`config.mk`:
```
export PLATFORM = asap7
export DESIGN_NAME = sram_port_arbiter
export DESIGN_NICKNAME = d
export VERILOG_FILES = /design/src/rtl/sram_arb_pkg.sv /design/src/rtl/rr_arbiter.sv /design/src/rtl/sram_port_arbiter.sv
export SDC_FILE = /design/constraint.sdc
export NUM_CORES = 1
export LEC_CHECK = 0
export ABC_AREA = 0
export BUFFER_PORTS_ARGS = -buffer_cell BUFx2_ASAP7_75t_R
export CAP_MARGIN = 25
export CORE_AREA = 2 2 34.8 35
export CORNER = BC
export DETAILED_ROUTE_END_ITERATION = 8
export DIE_AREA = 0 0 36.8 37
export SETUP_SLACK_MARGIN = 5.0
export SLEW_MARGIN = 20
export SYNTH_ARGS = -nofsm -noshare
export SYNTH_HDL_FRONTEND = slang
export SYNTH_SLANG_ARGS = --single-unit
```
`constraint.sdc`:
```
# times in ps, capacitances in fF
create_clock -name clock -period 295 [get_ports clock]
set_input_delay 14.75 -clock clock [delete_from_list [all_inputs] [get_ports clock]]
set_output_delay 14.75 -clock clock [all_outputs]
set_load 10 [all_outputs]
```
`src/rtl/sram_arb_pkg.sv`:
```
`default_nettype none
// ============================================================================
// Module   : sram_arb_pkg
// Brief    : Shared widths, requester-index type and round-robin pick helper
//            for the sram_port_arbiter slice.
// Revision : 1.0 - initial release
// ============================================================================
package sram_arb_pkg;

   localparam int c_def_addr_w  = 16;
   localparam int c_def_data_w  = 128;
   localparam int c_max_num_req = 8;
   localparam int c_req_idx_w   = $clog2(c_max_num_req);

   typedef logic [c_req_idx_w-1:0]   req_idx_t;
   typedef logic [c_max_num_req-1:0] req_vec_t;

   // First asserted request at or above ptr, wrapping at num_req; one-hot result.
   function automatic req_vec_t rr_pick(input req_vec_t req, input req_idx_t ptr,
                                        input int num_req);
      req_vec_t gnt;
      int       idx;
      logic     found;
      gnt   = '0;
      found = 1'b0;
      for (int k = 0; k < c_max_num_req; k++) begin
         idx = int'(ptr) + k;
         if (idx >= num_req) idx = idx - num_req;
         if ((k < num_req) && !found && req[idx[c_req_idx_w-1:0]]) begin
            gnt[idx[c_req_idx_w-1:0]] = 1'b1;
            found                     = 1'b1;
         end
      end
      return gnt;
   endfunction

endpackage
`default_nettype wire

```
`src/rtl/rr_arbiter.sv`:
```
`default_nettype none
// ============================================================================
// Module   : rr_arbiter
// Brief    : Round-robin arbiter; pointer moves past the winner only when the
//            grant is enabled, so a vetoed candidate keeps its priority.
// Revision : 1.0 - initial release
// ============================================================================
module rr_arbiter
   import sram_arb_pkg::*;
#(
   parameter int NUM_REQ = 4
) (
   input  logic               clock,
   input  logic               rst_n,
   input  logic [NUM_REQ-1:0] req,
   input  logic               en,
   output logic [NUM_REQ-1:0] pick,
   output logic [NUM_REQ-1:0] gnt
);

   req_vec_t w_req_ext;
   req_vec_t w_pick_ext;
   req_idx_t r_ptr;
   req_idx_t w_win_idx;
   logic     w_unused_pick;

   always_comb begin
      w_req_ext              = '0;
      w_req_ext[NUM_REQ-1:0] = req;
   end

   assign w_pick_ext    = rr_pick(w_req_ext, r_ptr, NUM_REQ);
   assign pick          = w_pick_ext[NUM_REQ-1:0];
   assign w_unused_pick = ^w_pick_ext;
   assign gnt           = en ? pick : '0;

   always_comb begin
      w_win_idx = '0;
      for (int i = 0; i < NUM_REQ; i++) begin
         if (pick[i]) w_win_idx = req_idx_t'(i);
      end
   end

   always_ff @(posedge clock or negedge rst_n) begin
      if (!rst_n) begin
         r_ptr <= '0;
      end else if (|gnt) begin
         r_ptr <= (w_win_idx == req_idx_t'(NUM_REQ - 1)) ? '0 : w_win_idx + req_idx_t'(1);
      end
   end

endmodule
`default_nettype wire

```
`src/rtl/sram_port_arbiter.sv`:
```
`default_nettype none
// ============================================================================
// Module   : sram_port_arbiter
// Brief    : Shares one 1R1W SRAM among NUM_REQ requesters with independent
//            round-robin read/write arbitration. ARB_STATS_EN adds counters.
// Revision : 1.0 - initial release
// ============================================================================
module sram_port_arbiter
   import sram_arb_pkg::*;
#(
   parameter int NUM_REQ  = 4,
   parameter int ADDR_W   = c_def_addr_w,
   parameter int DATA_W   = c_def_data_w,
   parameter int READ_LAT = 1
) (
   input  logic                      clock,
   input  logic                      rst_n,
   input  logic [NUM_REQ-1:0]        rdReq,
   input  logic [NUM_REQ*ADDR_W-1:0] rdAddr,
   output logic [NUM_REQ-1:0]        rdGnt,
   output logic [NUM_REQ-1:0]        rdValid,
   output logic [DATA_W-1:0]         rdData,
   input  logic [NUM_REQ-1:0]        wrReq,
   input  logic [NUM_REQ*ADDR_W-1:0] wrAddr,
   input  logic [NUM_REQ*DATA_W-1:0] wrVal,
   output logic [NUM_REQ-1:0]        wrGnt,
   output logic [ADDR_W-1:0]         ReadAddress,
   input  logic [DATA_W-1:0]         ReadBus,
   output logic                      WE,
   output logic [ADDR_W-1:0]         WriteAddress,
   output logic [DATA_W-1:0]         WriteBus,
   output logic                      idle
`ifdef ARB_STATS_EN
   ,
   output logic [31:0]               conflictCount,
   output logic [NUM_REQ*32-1:0]     grantCount
`endif
);

   logic [NUM_REQ-1:0]              w_rd_pick;
   logic [NUM_REQ-1:0]              w_wr_pick;
   logic [ADDR_W-1:0]               w_rd_addr;
   logic [ADDR_W-1:0]               w_wr_addr;
   logic [DATA_W-1:0]               w_wr_data;
   logic                            w_conflict;
   logic [READ_LAT:0][NUM_REQ-1:0]  r_tag_pipe;

   always_comb begin
      w_rd_addr = '0;
      w_wr_addr = '0;
      w_wr_data = '0;
      for (int i = 0; i < NUM_REQ; i++) begin
         if (w_rd_pick[i]) w_rd_addr = rdAddr[i*ADDR_W +: ADDR_W];
         if (w_wr_pick[i]) begin
            w_wr_addr = wrAddr[i*ADDR_W +: ADDR_W];
            w_wr_data = wrVal[i*DATA_W +: DATA_W];
         end
      end
   end

   // Write wins a same-address collision; the read retries and sees new data.
   assign w_conflict = (|w_rd_pick) && (|w_wr_pick) && (w_rd_addr == w_wr_addr);

   rr_arbiter #(.NUM_REQ(NUM_REQ)) u_rd_arb (
      .clock (clock),
      .rst_n (rst_n),
      .req   (rdReq),
      .en    (!w_conflict),
      .pick  (w_rd_pick),
      .gnt   (rdGnt)
   );

   rr_arbiter #(.NUM_REQ(NUM_REQ)) u_wr_arb (
      .clock (clock),
      .rst_n (rst_n),
      .req   (wrReq),
      .en    (1'b1),
      .pick  (w_wr_pick),
      .gnt   (wrGnt)
   );

   always_ff @(posedge clock or negedge rst_n) begin
      if (!rst_n) begin
         ReadAddress  <= '0;
         WE           <= 1'b0;
         WriteAddress <= '0;
         WriteBus     <= '0;
      end else begin
         if (|rdGnt) ReadAddress <= w_rd_addr;
         WE <= |wrGnt;
         if (|wrGnt) begin
            WriteAddress <= w_wr_addr;
            WriteBus     <= w_wr_data;
         end
      end
   end

   // Stage 0 mirrors ReadAddress; stage READ_LAT lines up with ReadBus.
   always_ff @(posedge clock or negedge rst_n) begin
      if (!rst_n) begin
         r_tag_pipe <= '0;
      end else begin
         r_tag_pipe[0] <= rdGnt;
         for (int k = 1; k <= READ_LAT; k++) r_tag_pipe[k] <= r_tag_pipe[k-1];
      end
   end

   assign rdValid = r_tag_pipe[READ_LAT];
   assign rdData  = ReadBus;
   assign idle    = !(|rdReq) && !(|wrReq) && !(|r_tag_pipe) && !WE;

`ifdef ARB_STATS_EN
   logic [31:0] r_conflict_cnt;

   always_ff @(posedge clock or negedge rst_n) begin
      if (!rst_n) begin
         r_conflict_cnt <= '0;
      end else if (w_conflict && (r_conflict_cnt != '1)) begin
         r_conflict_cnt <= r_conflict_cnt + 32'd1;
      end
   end

   assign conflictCount = r_conflict_cnt;

   for (genvar i = 0; i < NUM_REQ; i++) begin : g_grant_cnt
      logic [31:0] r_cnt;
      logic [32:0] w_sum;

      assign w_sum = {1'b0, r_cnt} + 33'(rdGnt[i]) + 33'(wrGnt[i]);

      always_ff @(posedge clock or negedge rst_n) begin
         if (!rst_n) begin
            r_cnt <= '0;
         end else begin
            r_cnt <= w_sum[32] ? '1 : w_sum[31:0];
         end
      end

      assign grantCount[i*32 +: 32] = r_cnt;
   end
`endif

endmodule
`default_nettype wire

```
======== Word-level counts from Yosys, hierarchy flattened ========
Cells that the tools add are included.
storage, ports and cells
  register bits ........................... 175
  latch bits .............................. 0
  memory bits (writable) .................. 0
  bits in read-only memories .............. 0
  bits of input ports ..................... 778
  output and inout port bits .............. 302
  word-level logic and storage cells ...... 167
  memories ................................ 0
operators by class
  add/sub/neg operators ................... 16
  multiply operators ...................... 0
  div/mod/pow operators ................... 0
  magnitude comparators ................... 24
  equal/unequal tests ..................... 3
  shift operators ......................... 0
  muxes and demuxes ....................... 75
  bitwise gates (word level) .............. 6
  reduce and logical (&&, ||, !) cells .... 35
operators by type and width
  kind                                                                   count
  128-bit 2-to-1 mux                                                     4
  16-bit 2-to-1 mux                                                      8
  4-bit 2-to-1 mux                                                       9
  3-bit by 4-bit < comparator with 1-bit output, second input constant   8
  3-bit 2-to-1 mux                                                       10
  1-bit binary-select mux with 3-bit select                              8
  1-bit demux with 3-bit select                                          8
  3-bit by 1-bit >= comparator with 1-bit output, second input constant  8
  4-bit by 3-bit >= comparator with 1-bit output, second input constant  6
  1-bit 2-to-1 mux                                                       24
  4-bit bitwise OR                                                       6
  3-bit subtractor, second input constant                                8
  4-bit OR reduction                                                     5
  1-bit logical AND                                                      19
  3-bit by 2-bit adder with 4-bit output, second input constant          4
  16-bit equality test                                                   1
  1-bit logical NOT                                                      10
  3-bit by 1-bit adder with 4-bit output, second input constant          2
  2-bit 2-to-1 mux                                                       4
  8-bit OR reduction                                                     1
  2-bit by 1-bit adder with 3-bit output, second input constant          2
  3-bit >= comparator, second input constant                             2
  2-bit equality test, second input constant                             2

======== Logic depth before layout (Yosys ltp) ========
Gate-level depths: netlist of run 1.
  depth in word-level cells ............... 22
  mapped depth ............................ 14
  depth with buffers taken out ............ 9

======== Modules after synthesis ========
A second synthesis of run 1 with hierarchy kept.
unflattened totals
  cell total of the unflattened synthesis .. 1,421
  area, all modules ....................... 185.880 sq um
by module, submodules not included
  module                 times used  cells each  area an instance (sq um)  sequential area each (sq um)
  sram_port_arbiter      1           1,345       177.030                   64.065
  rr_arbiter (u_rd_arb)  1           40          4.622                     0.758
  rr_arbiter (u_wr_arb)  1           36          4.228                     0.758

======== Least setup slack after synthesis of run 1 ========
No wires, ideal clock.
  kind .................................... register to output
  start ................................... register u_wr_arb.r_ptr[1]
  end ..................................... output port rdGnt[0]
  arrival ................................. 302.2 ps
  data required time ...................... 280.2 ps
  setup slack ............................. -22.0 ps
  cell stages (with the launch flop) ...... 14
  path buffers ............................ 4
  cells stage by stage .................... DFFASRHQNx1 -> BUFx6f -> INVx4 -> AO21x1 -> BUFx3 -> AOI21x1 -> AO222x2 -> AO21x2 -> XOR2x2 -> OR5x1 -> OR5x1 -> BUFx6f -> BUFx12f -> AND2x4
on the way
  cells in the longest elaborated chain, start to end .. 21
  elaborated cells between the ends (all ways) .. 68
  classes of those cells .................. 7 x add/sub; 12 x order compare; 1 x eq/ne; 32 x mux; 3 x bitwise; 13 x reduce/logical
ends and longest elaborated chain
  item                                                                                             line                     source
  start: declaration                                                                               rr_arbiter.sv:23         req_idx_t r_ptr;
  start signal: assignment                                                                         rr_arbiter.sv:48         r_ptr <= (w_win_idx == req_idx_t'(NUM_REQ - 1)) ? '0 : w_win_idx + req_idx_t'(1);
  parallel branches: the longest is 13 deep, another holds 3-bit by 1-bit adder with 4-bit output  -
  4-bit 2-to-1 mux *                                                                               sram_arb_pkg.sv:29       if ((k < num_req) && !found && req[idx[c_req_idx_w-1:0]]) begin
  16-bit 2-to-1 mux (4 in series)                                                                  sram_port_arbiter.sv:54  if (w_wr_pick[i]) begin
  16-bit equality test                                                                             sram_port_arbiter.sv:62  assign w_conflict = (|w_rd_pick) && (|w_wr_pick) && (w_rd_addr == w_wr_addr);
  1-bit logical AND *                                                                              sram_port_arbiter.sv:62
  4-bit 2-to-1 mux *                                                                               rr_arbiter.sv:35         assign gnt = en ? pick : '0;
  end: declaration                                                                                 sram_port_arbiter.sv:20  output logic [NUM_REQ-1:0] rdGnt,
Mark *: on every way between the ends. The select of a mux whose other input is x is not followed.

======== Worst setup path in the final report of run 1 ========
  start ................................... register u_wr_arb.r_ptr[0]
  end ..................................... output port rdGnt[3]
Same word-level chain as after synthesis.

==> results.sh, run 1 <==
export IMPL_outcome="finished with violations"
export IMPL_failed_checks="setup timing"
export IMPL_max_cap_viol_count=0
export IMPL_timing_final_hold_violations=0
export IMPL_total_count_of_max_transition_violations_in_the_final_report=0
export IMPL_dpl_hpwl_mm=9.64
export IMPL_grt_start_max_net_pins=60
export IMPL_path_cells="BUFx3 > OAI21x1 > OA211x2 > BUFx3 > NAND2x1 > AND4x1 > OR3x1 > AND4x1 > NAND2x1 > OR5x2 > AND2x4 > BUFx12f"
export IMPL_post_route_cells_drive_above_1_share=0.713
export IMPL_insertedDiodeCount=0
export IMPL_yosys_area_share_simple=0.0927
export IMPL_rows=121
export IMPL_standby_leakage_power_nw=175
export IMPL_synth_cell_type_count=44
export IMPL_dr_wl_m3_mm=5.14
export IMPL_die_x_um=36.8
export IMPL_m2_wire_length_mm=3.71
export IMPL_worstSetupStartpointType="flop"
export IMPL_reg2reg_setup_slack_ps=-54
export IMPL_final_period_utilization=1.31
export IMPL_setup_viol=86
export IMPL_final_cells=3457
export IMPL_fraction_of_the_mapped_netlist_area_in_compound_gates=0.384
export IMPL_timing_critical_path_slowest_stage_cell="DFFASRHQNx1"
export IMPL_ioPinCount=1080
export IMPL_first_pass_iters=7
export IMPL_ys_ff_latch=173
export IMPL_remaining_drc_errors=0
export IMPL_critPathKind="reg -> out"
export IMPL_final_setup_worst_slack_ps=-92.6
export IMPL_vdd_ir_drop_worst_uv=10500
export IMPL_preCtsSetupSlack_ps=-42.8
export IMPL_floorplan_initialDensity=0.170
export IMPL_die_y_um=37
export IMPL_dominant_combinational_cell_family_by_area_after_synthesis="compound AO/OA/AOI/OAI gates"
export IMPL_drt_vias_per_instance=7.05
export IMPL_initial_drt_markers=720
export IMPL_detailed_route_via_count=24389
export IMPL_place_detailed_instances=2486
export IMPL_yosysWarnings=1
export IMPL_cts_reportedPaths_clkPinSlew_ps=16
export IMPL_synth_top_flop_cell="DFFASRHQNx1"
export IMPL_post_detailed_route_count_of_antenna_violating_nets=0
export IMPL_post_synth_fa_ha_maj_area_fraction=0
export IMPL_io_buffer_count=823
export IMPL_avgSynthCellArea_um2=0.137
export IMPL_path_class_of_the_lowest_slack_min_delay_path="in -> reg"
export IMPL_synth_yosys_seq_area_share=0.362
export IMPL_postSynth_asyncResetShare=1.00
export IMPL_cell_area_after_technology_mapping_um2=181
export IMPL_skew_ps=7.39
export IMPL_grt_setup_unrepaired="yes"
export IMPL_worst_tran_pin_value_ps=238
export IMPL_relSlewSlack=0.257
export IMPL_cts_made_buffers=17
export IMPL_global_route_overflow_total=0
export IMPL_area_growth_pct=82.1
export IMPL_syn_inst=1328
export IMPL_p_per_area_nw_per_um2=22600
export IMPL_cts_buffer_depth=2
export IMPL_cts_sink_count=173
export IMPL_cts_root_buf="BUFx8"
export IMPL_core_area_um2=1070
export IMPL_max_clock_freq_mhz=2580
export IMPL_crit_path_max_incr_delay_ps=50
export IMPL_cp_max_fo=6
export IMPL_cp_required_ps=280
export IMPL_tritoncts="done"
export IMPL_cp_end_kind="primary output"
export IMPL_routed_wire_length_per_instance_um=3.59
export IMPL_gp_routability_congestion=0.619
export IMPL_finalCriticalPeriod_ps=388
export IMPL_layout_filler_cells=4636
export IMPL_yosys_area_share_xor_xnor=0.00531
export IMPL_htree_levels=4
export IMPL_worst_skew_pair_late_latency_ps=66
export IMPL_routed_wl_mm=12.4
export IMPL_area_of_the_die_um2=1360
export IMPL_nets_final=3920
export IMPL_grt_use_total=0.0980
export IMPL_first_global_vias=19303
export IMPL_global_route_wire_length_before_repair_mm=15.1
export IMPL_critPathArrivalTime_ps=373
export IMPL_m4RoutedLength_mm=2.22
-- critical path, delay by kind of cell, from the launching register on --
| family | cells | cell delay, ps |
|---|---|---|
| and+or+nand+nor | 7 | 151 |
| DFF | 1 | 50 |
| buffers and inverters | 3 | 52 |
| AOI/OAI and AO/OA | 2 | 46 |
-- sequential cells by signal (all words and copies together) (netlist names) --
name / flops
WriteAddress: 16
u_wr_arb.r_ptr: 2
WE: 1
rdValid: 4
r_tag_pipe: 4
WriteBus: 128
u_rd_arb.r_ptr: 2
ReadAddress: 16
-- layout make-up --
class	instances	area, um2	share of cell area
timing repair buffer	1875	145	0.438
inverter	190	8.38	0.0254
tie	173	7.57	0.0229
clock buffer	24	6.39	0.0193
sequential	173	65.6	0.199
clock inverter	7	0.846	0.00256
multi-input combinational	712	87.9	0.266
tap	303	8.84	0.0268
-- kinds of logic after synthesis --
logic type                Yosys count
buffers and inverters             444
xor gates and xnor gates            6
other                               1
AOI/OAI and AO/OA                 525
DFF                               173
and+or+nand+nor                   179
-- metrics by stage --
stage	TNS (ps)	hold WS (ps)	util	instance area [um2]	power [mW]
2_1_floorplan	-330	-2.15	-	189	4.83
3_3_place_gp	-973	29.7	0.232	249	5.79
3_5_place_dp	-987	29.7	0.232	249	5.80
4_1_cts	-1137	-27.7	0.277	296	7.19
5_1_grt	-2340	-0.608	0.309	330	7.65
6_report	-1753	4.14	0.309	330	7.46
-- layer usage --
layer,vias up,share of wire,track usage
M1,8221,-,-
M5,120,0.096,0.0560
M4,773,0.18,0.0764
M2,12384,0.30,0.180
M6,8,0.011,0.0101
M7,-,0,0
M3,2883,0.41,0.171
-- power by group --
part / switching (mW) / internal, mW
clock: 0.407 / 0.630
sequential: 0.211 / 1.33
combinational: 2.77 / 2.11
total: 3.39 / 4.07
-- final timing paths --
| kind | from | to | cells past startpoint |
|---|---|---|---|
| max | u_wr_arb.r_ptr[0]$_DFFE_PN0P_ | rdGnt[3] | 12 |
| min | wrVal[35] | WriteBus[35]$_DFFE_PN0P_ | 5 |
| max reg2reg | u_wr_arb.r_ptr[0]$_DFFE_PN0P_ | ReadAddress[5]$_DFFE_PN0P_ | 14 |
| min reg2reg | r_tag_pipe[2]$_DFF_PN0_ | rdValid[2]$_DFF_PN0_ | 1 |
| max in group asynchronous | rst_n | WriteAddress[7]$_DFFE_PN0P_ | 5 |
| min in group asynchronous | rst_n | WriteBus[127]$_DFFE_PN0P_ | 5 |
-- cell usage in the layout, fill, tap and decap left out, types with 6 or more instances in the layout --
master / n
BUFx2: 1721
INVx1: 188
DFFASRHQNx1: 173
TIEHIx1: 173
AO222x2: 138
OA21x2: 134
BUFx3: 100
AO21x1: 97
NAND2x1: 89
AO221x1: 61
BUFx6f: 28
AND2x2: 24
BUFx16f: 20
AOI22x1: 18
BUFx12f: 15
OAI21x1: 14
NOR2x1: 13
AO22x1: 13
OR3x1: 11
OA211x2: 9
AO211x2: 9
AND4x1: 9
AOI21x1: 8
BUFx8: 8
AOI221x1: 7
AOI211x1: 6
AND2x4: 6
AND3x1: 6
-- cells in the mapped netlist (8+ instances only) --
master	n	area [um2]
AO221x1	61	8.89
BUFx2	230	16.8
AOI21x1	8	0.933
DFFASRHQNx1	173	65.6
OA211x2	8	0.933
AND4x1	9	0.919
AO222x2	138	24.1
AND2x2	27	2.36
OAI21x1	14	1.63
NOR2x1	13	1.14
OR3x1	11	0.962
AO22x1	14	1.84
INVx1	189	8.27
AO211x2	9	2.10
BUFx6f	9	1.31
AO21x1	97	8.49
NAND2x1	90	7.87
BUFx3	10	0.875
OA21x2	134	13.7
AOI22x1	18	2.62
-- repair_timing --
action	in CTS	in global routing
setup buffers	11	9
gates cloned	4	9
gates resized for setup	56	66
pin swaps	20	64
hold buffers	509	398
endpoints found under the setup margin	126	152
endpoints found under the hold margin	219	115
No activity file was read; power rests on OpenSTA's default activity.
==> inputs of run 2 (changes only) <==
CELL_PAD_IN_SITES_DETAIL_PLACEMENT = 0   (was unset)
CELL_PAD_IN_SITES_GLOBAL_PLACEMENT = 1   (was unset)
CORE_AREA = 2 2 35.4 35.6   (was 2 2 34.8 35)
DIE_AREA = 0 0 37.4 37.6   (was 0 0 36.8 37)
PLACE_DENSITY_LB_ADDON = 0.1   (was unset)
==> results.sh, run 2 (synthesis gave the netlist of run 1 again) <==
export IMPL_setup_viol=120
export IMPL_grt_use_total=0.0854
export IMPL_initial_drt_markers=593
export IMPL_die_y_um=37.6
export IMPL_gp_routability_congestion=0.584
export IMPL_worstSetupStartpointType="flop"
export IMPL_max_cap_viol_count=0
export IMPL_biggestRegsByFlops="WriteBus: 128 flops, ReadAddress: 16 flops, WriteAddress: 16 flops"
export IMPL_first_global_vias=19407
export IMPL_grt_setup_unrepaired="yes"
export IMPL_dpl_hpwl_mm=8.23
export IMPL_remaining_drc_errors=0
export IMPL_global_route_overflow_total=0
export IMPL_reg2reg_to="ReadAddress[9]$_DFFE_PN0P_"
export IMPL_ff_latch_area_um2=65.6
export IMPL_critPathArrivalTime_ps=378
export IMPL_cts_buffer_depth=2
export IMPL_hold_path_endpoint="WriteBus[117]$_DFFE_PN0P_"
export IMPL_r2r_worst_path_cells=13
export IMPL_htree_levels=4
export IMPL_cts_reportedPaths_clkPinSlew_ps=13
export IMPL_finalCriticalPeriod_ps=393
export IMPL_floorplan_initialDensity=0.164
export IMPL_standby_leakage_power_nw=181
export IMPL_final_setup_worst_slack_ps=-97.6
export IMPL_post_route_cells_drive_above_1_share=0.713
export IMPL_first_pass_iters=5
export IMPL_path_class_of_the_lowest_slack_min_delay_path="in -> reg"
export IMPL_routed_wl_mm=11.2
export IMPL_nets_final=3911
export IMPL_relSlewSlack=0.360
export IMPL_multi_input_area_um2=87.7
export IMPL_finalHoldWorstSlack_ps=1.37
export IMPL_vdd_ir_drop_worst_uv=5250
export IMPL_failed_checks="setup timing"
export IMPL_cp_end_kind="primary output"
export IMPL_worstHoldPathCells=4
export IMPL_final_common_cell="BUFx2"
export IMPL_outcome="finished with violations"
export IMPL_grt_use_m4=0.0449
export IMPL_globalRoutem2Util=0.182
export IMPL_p_per_area_nw_per_um2=22700
export IMPL_reg2reg_setup_slack_ps=-62
export IMPL_use_m3=0.149
export IMPL_placedInstanceArea_um2=249
export IMPL_layout_common_cells="1,668 x BUFx2, 188 x INVx1, 173 x DFFASRHQNx1, 173 x TIEHIx1, 138 x AO222x2"
export IMPL_rows=123
export IMPL_io_buffer_count=823
export IMPL_final_period_utilization=1.33
export IMPL_cts_made_buffers=17
export IMPL_insertedDiodeCount=0
export IMPL_worst_hold_startpoint="wrVal[501]"
export IMPL_timing_rr_start="u_wr_arb.r_ptr[0]$_DFFE_PN0P_"
export IMPL_post_detailed_route_count_of_antenna_violating_nets=0
export IMPL_routed_wire_length_per_instance_um=3.24
export IMPL_detailed_route_via_count=23108
export IMPL_grt_start_max_net_pins=71
export IMPL_critPathKind="reg -> out"
export IMPL_ioPinCount=1080
export IMPL_tritoncts="done"
export IMPL_max_clock_freq_mhz=2550
export IMPL_cts_root_buf="BUFx8"
export IMPL_core_area_um2=1110
export IMPL_total_count_of_max_transition_violations_in_the_final_report=0
export IMPL_global_route_wire_length_before_repair_mm=14.0
export IMPL_cts_sink_count=173
export IMPL_layout_filler_cells=5226
export IMPL_worst_skew_pair_late_latency_ps=66
export IMPL_cp_max_fo=7
export IMPL_preCtsSetupSlack_ps=-49.6
export IMPL_drt_vias_per_instance=6.70
export IMPL_max_flop_register="WriteBus"
export IMPL_area_of_the_die_um2=1410
export IMPL_top_usage_layer="M2"
export IMPL_skew_ps=6.98
export IMPL_timing_final_hold_violations=0
export IMPL_largest_register_ffs=128
export IMPL_place_detailed_instances=2495
export IMPL_die_x_um=37.4
export IMPL_final_cells=3450
export IMPL_cp_required_ps=280
export IMPL_post_route_cell_area_um2=334
export IMPL_worst_tran_pin_value_ps=205
export IMPL_area_growth_pct=84.5
-- run 2: cell count changes in the layout (fill, tap and decap cells not counted), moves of 2 or more --
cell	before	now
AO221x2	0	3
BUFx4f	3	5
INVx5	2	5
BUFx3	100	107
BUFx4	3	8
BUFx12f	15	39
BUFx2	1721	1668
AO221x1	61	58
BUFx6f	28	33
-- run 2: cell type report --
type | count | area share
clock buffers | 21 | 0.0180
clock inverters | 7 | 0.00205
inverters | 190 | 0.0250
multi-input cells | 710 | 0.262
flip-flops and latches | 173 | 0.196
well taps | 308 | 0.0269
tie cells | 173 | 0.0226
repair buffers | 1868 | 0.447
-- run 2: report_power, final --
part | internal, mW | leakage [nW] | switching [mW]
sequential | 1.33 | 20.1 | 0.205
combinational | 2.26 | 154 | 2.81
clock | 0.598 | 6.52 | 0.402
-- run 2: worst max-delay path by stage --
stage	startpoint	end	slack (ps)	cells past startpoint
3_5_place_dp	u_wr_arb.r_ptr[0]$_DFFE_PN0P_	rdGnt[3]	-50	11
3_3_place_gp	u_wr_arb.r_ptr[0]$_DFFE_PN0P_	rdGnt[3]	-48	11
4_1_cts	u_wr_arb.r_ptr[0]$_DFFE_PN0P_	rdGnt[3]	-105	14
6_report	u_wr_arb.r_ptr[0]$_DFFE_PN0P_	rdGnt[3]	-98	11
5_1_grt	u_wr_arb.r_ptr[0]$_DFFE_PN0P_	rdGnt[3]	-114	14
2_1_floorplan	u_wr_arb.r_ptr[1]$_DFFE_PN0P_	rdGnt[0]	-21	13
-- run 2: repair_timing --
action                                  in CTS  in global routing
hold buffers                               514                340
pin swaps                                   37                 69
gates cloned                                13                 19
setup buffers                               32                 19
endpoints found under the setup margin     143                156
endpoints found under the hold margin      209                128
resized for setup                          109                 84
-- run 2: layer usage --
metal / routed length, um / vias up / share of wire
M3: 4660 / 1867 / 0.42
M6: 48 / 8 / 0.0043
M4: 1250 / 681 / 0.11
M1: - / 8194 / -
M2: 4230 / 12286 / 0.38
M7: 0 / - / 0
M5: 980 / 72 / 0.088
-- run 2: through the flow --
stage          TNS (ps)  utilization  power (mW)
2_1_floorplan      -330            -        4.83
3_3_place_gp      -1859        0.225        5.89
3_5_place_dp      -2248        0.225        5.88
4_1_cts           -2111        0.274        7.41
5_1_grt           -3734        0.302        7.88
6_report          -2511        0.302        7.61
-- run 2: worst max-delay path, stage by stage, from the launching register on --
cell and delay [ps]:
DFFASRHQNx1 52, BUFx3 18, OAI21x1 6, OA211x2 32
BUFx6f 16, AO222x2 30, AO21x1 19, AO221x1 22
OR4x1 26, OR5x2 50, AND2x4 21, BUFx12f 14
==> inputs of run 3 (changes only) <==
==> constraint.sdc (replaced) <==
# times in ps, capacitances in fF
create_clock -name clock -period 295 [get_ports clock]
set_input_delay 59 -clock clock [delete_from_list [all_inputs] [get_ports clock]]
set_output_delay 59 -clock clock [all_outputs]
set_load 10 [all_outputs]
==> results.sh, run 3 (synthesis gave the netlist of run 1 again) <==
export IMPL_htree_levels=4
export IMPL_floorplan_initialDensity=0.164
export IMPL_grt_use_total=0.0890
export IMPL_global_route_overflow_total=0
export IMPL_skew_ps=5.68
export IMPL_drt_vias_per_instance=7.41
export IMPL_failed_checks="setup timing"
export IMPL_standby_leakage_power_nw=144
export IMPL_largest_register_ffs=128
export IMPL_cts_buffer_depth=2
export IMPL_cp_end_kind="primary output"
export IMPL_worst_tran_pin_value_ps=194
export IMPL_rows=123
export IMPL_reg2reg_setup_slack_ps=-65
export IMPL_initial_drt_markers=467
export IMPL_relSlewSlack=0.393
export IMPL_final_common_cell="BUFx2"
export IMPL_core_area_um2=1110
export IMPL_post_route_cells_drive_above_1_share=0.605
export IMPL_layout_common_cells="815 x BUFx2, 188 x INVx1, 173 x DFFASRHQNx1, 173 x TIEHIx1, 138 x AO222x2"
export IMPL_timing_final_hold_violations=0
export IMPL_timing_critical_path_slowest_stage_cell="OR5x2"
export IMPL_cts_made_buffers=17
export IMPL_cp_max_fo=7
export IMPL_dpl_hpwl_mm=8.60
export IMPL_path_depth=10
export IMPL_max_cap_viol_count=0
export IMPL_critPathKind="reg -> out"
export IMPL_crit_path_max_incr_delay_ps=48
export IMPL_vdd_ir_drop_worst_uv=4470
export IMPL_cts_reportedPaths_clkPinSlew_ps=12
export IMPL_post_detailed_route_count_of_antenna_violating_nets=0
export IMPL_worstSetupStartpointType="flop"
export IMPL_p_per_area_nw_per_um2=27000
export IMPL_path_cells="BUFx6f > OAI21x1 > OA211x2 > AO22x1 > AO221x1 > AO21x1 > OR5x1 > OR5x2 > AND2x4 > BUFx12f"
export IMPL_path_class_of_the_lowest_slack_min_delay_path="in -> reg"
export IMPL_die_x_um=37.4
export IMPL_cts_sink_count=173
export IMPL_r2r_worst_path_cells=13
export IMPL_area_growth_pct=50.0
export IMPL_cts_root_buf="BUFx8"
export IMPL_finalCriticalPeriod_ps=438
export IMPL_area_of_the_die_um2=1410
export IMPL_layout_filler_cells=5241
export IMPL_routed_wire_length_per_instance_um=4.25
export IMPL_nets_final=3049
export IMPL_remaining_drc_errors=0
export IMPL_ioPinCount=1080
export IMPL_final_period_utilization=1.49
export IMPL_global_route_wire_length_before_repair_mm=14.1
export IMPL_gp_routability_congestion=0.580
export IMPL_first_global_vias=17148
export IMPL_power_mw=7.34
export IMPL_setup_viol=137
export IMPL_detailed_route_via_count=19192
export IMPL_bufs_and_invs_on_worst_path=2
export IMPL_critical_path_top_delay_family="compound AO/OA/AOI/OAI gates"
export IMPL_tritoncts="done"
export IMPL_worstHoldPathCells=2
export IMPL_first_pass_iters=5
export IMPL_routed_wl_mm=11.0
export IMPL_biggestRegsByFlops="WriteBus: 128 flops, ReadAddress: 16 flops, WriteAddress: 16 flops"
export IMPL_final_setup_worst_slack_ps=-143
export IMPL_io_buffer_count=823
export IMPL_grt_setup_unrepaired="yes"
export IMPL_utilization=0.246
export IMPL_worst_skew_pair_late_latency_ps=64
export IMPL_die_y_um=37.6
export IMPL_outcome="finished with violations"
export IMPL_max_clock_freq_mhz=2280
export IMPL_total_count_of_max_transition_violations_in_the_final_report=0
export IMPL_cp_required_ps=236
export IMPL_grt_start_max_net_pins=71
export IMPL_critPathArrivalTime_ps=379
export IMPL_insertedDiodeCount=0
export IMPL_max_flop_register="WriteBus"
==> run 3: changes by cell type in the layout (fill, tap and decap cells not counted), moves of 4 or more <==
cell	before	now
BUFx2	1668	815
BUFx12f	39	35
BUFx3	107	102
BUFx8	8	12
BUFx4	8	1
==> run 3: metrics by stage <==
step | worst slack (ps) | std cells | instance area (um2) | setup TNS (ps) | hold WS (ps)
after floorplan | -78.8 | 1500 | 189 | -831 | 33.1
after global placement | -109 | 2487 | 248 | -5416 | 36.2
after detailed placement | -110 | 2487 | 248 | -5584 | 35.9
after CTS | -152 | 2583 | 270 | -2657 | 4.76
after global routing | -160 | 2591 | 272 | -4965 | 10.2
final | -143 | 2591 | 272 | -3159 | 16.2
==> run 3: cell type report <==
class                      count  area (um2)  share of cell area
clock buffer                  24        6.49              0.0239
timing repair buffer        1005        86.5               0.318
sequential                   173        65.6               0.241
multi-input combinational    711        87.8               0.323
clock inverter                 7       0.642             0.00236
tie                          173        7.57              0.0278
tap                          308        8.98              0.0330
inverter                     190        8.37              0.0308
==> run 3: power by group <==
part | internal, mW | switching (mW) | total, mW
sequential | 1.33 | 0.206 | 1.54
clock | 0.638 | 0.408 | 1.05
combinational | 2.03 | 2.73 | 4.76
==> run 3: final timing paths <==
path / start / endpoint
worst max register to register: u_wr_arb.r_ptr[0]$_DFFE_PN0P_ / ReadAddress[7]$_DFFE_PN0P_
worst min register to register: r_tag_pipe[0]$_DFF_PN0_ / rdValid[0]$_DFF_PN0_
max in group asynchronous: rst_n / WriteAddress[11]$_DFFE_PN0P_
worst max-delay path: u_rd_arb.r_ptr[1]$_DFFE_PN0P_ / rdGnt[2]
worst min-delay path: wrAddr[1] / WriteAddress[1]$_DFFE_PN0P_
min in group asynchronous: rst_n / WriteBus[53]$_DFFE_PN0P_
==> run 3: routing by layer <==
layer,part of all wire,vias up,track usage,wire [um]
M6,0.0068,0,0.00615,75
M1,-,6476,-,-
M5,0.10,90,0.0511,1110
M4,0.13,648,0.0564,1490
M7,0,-,0,0
M3,0.39,1607,0.149,4260
M2,0.37,10371,0.184,4080
==> run 3: repair_timing <==
action	4_1_cts	5_1_grt
gates resized for setup	175	42
endpoints found under the hold margin	4	0
pin swaps	71	53
hold buffers	1	0
endpoints found under the setup margin	156	159
setup buffers	41	12
cloned	25	4
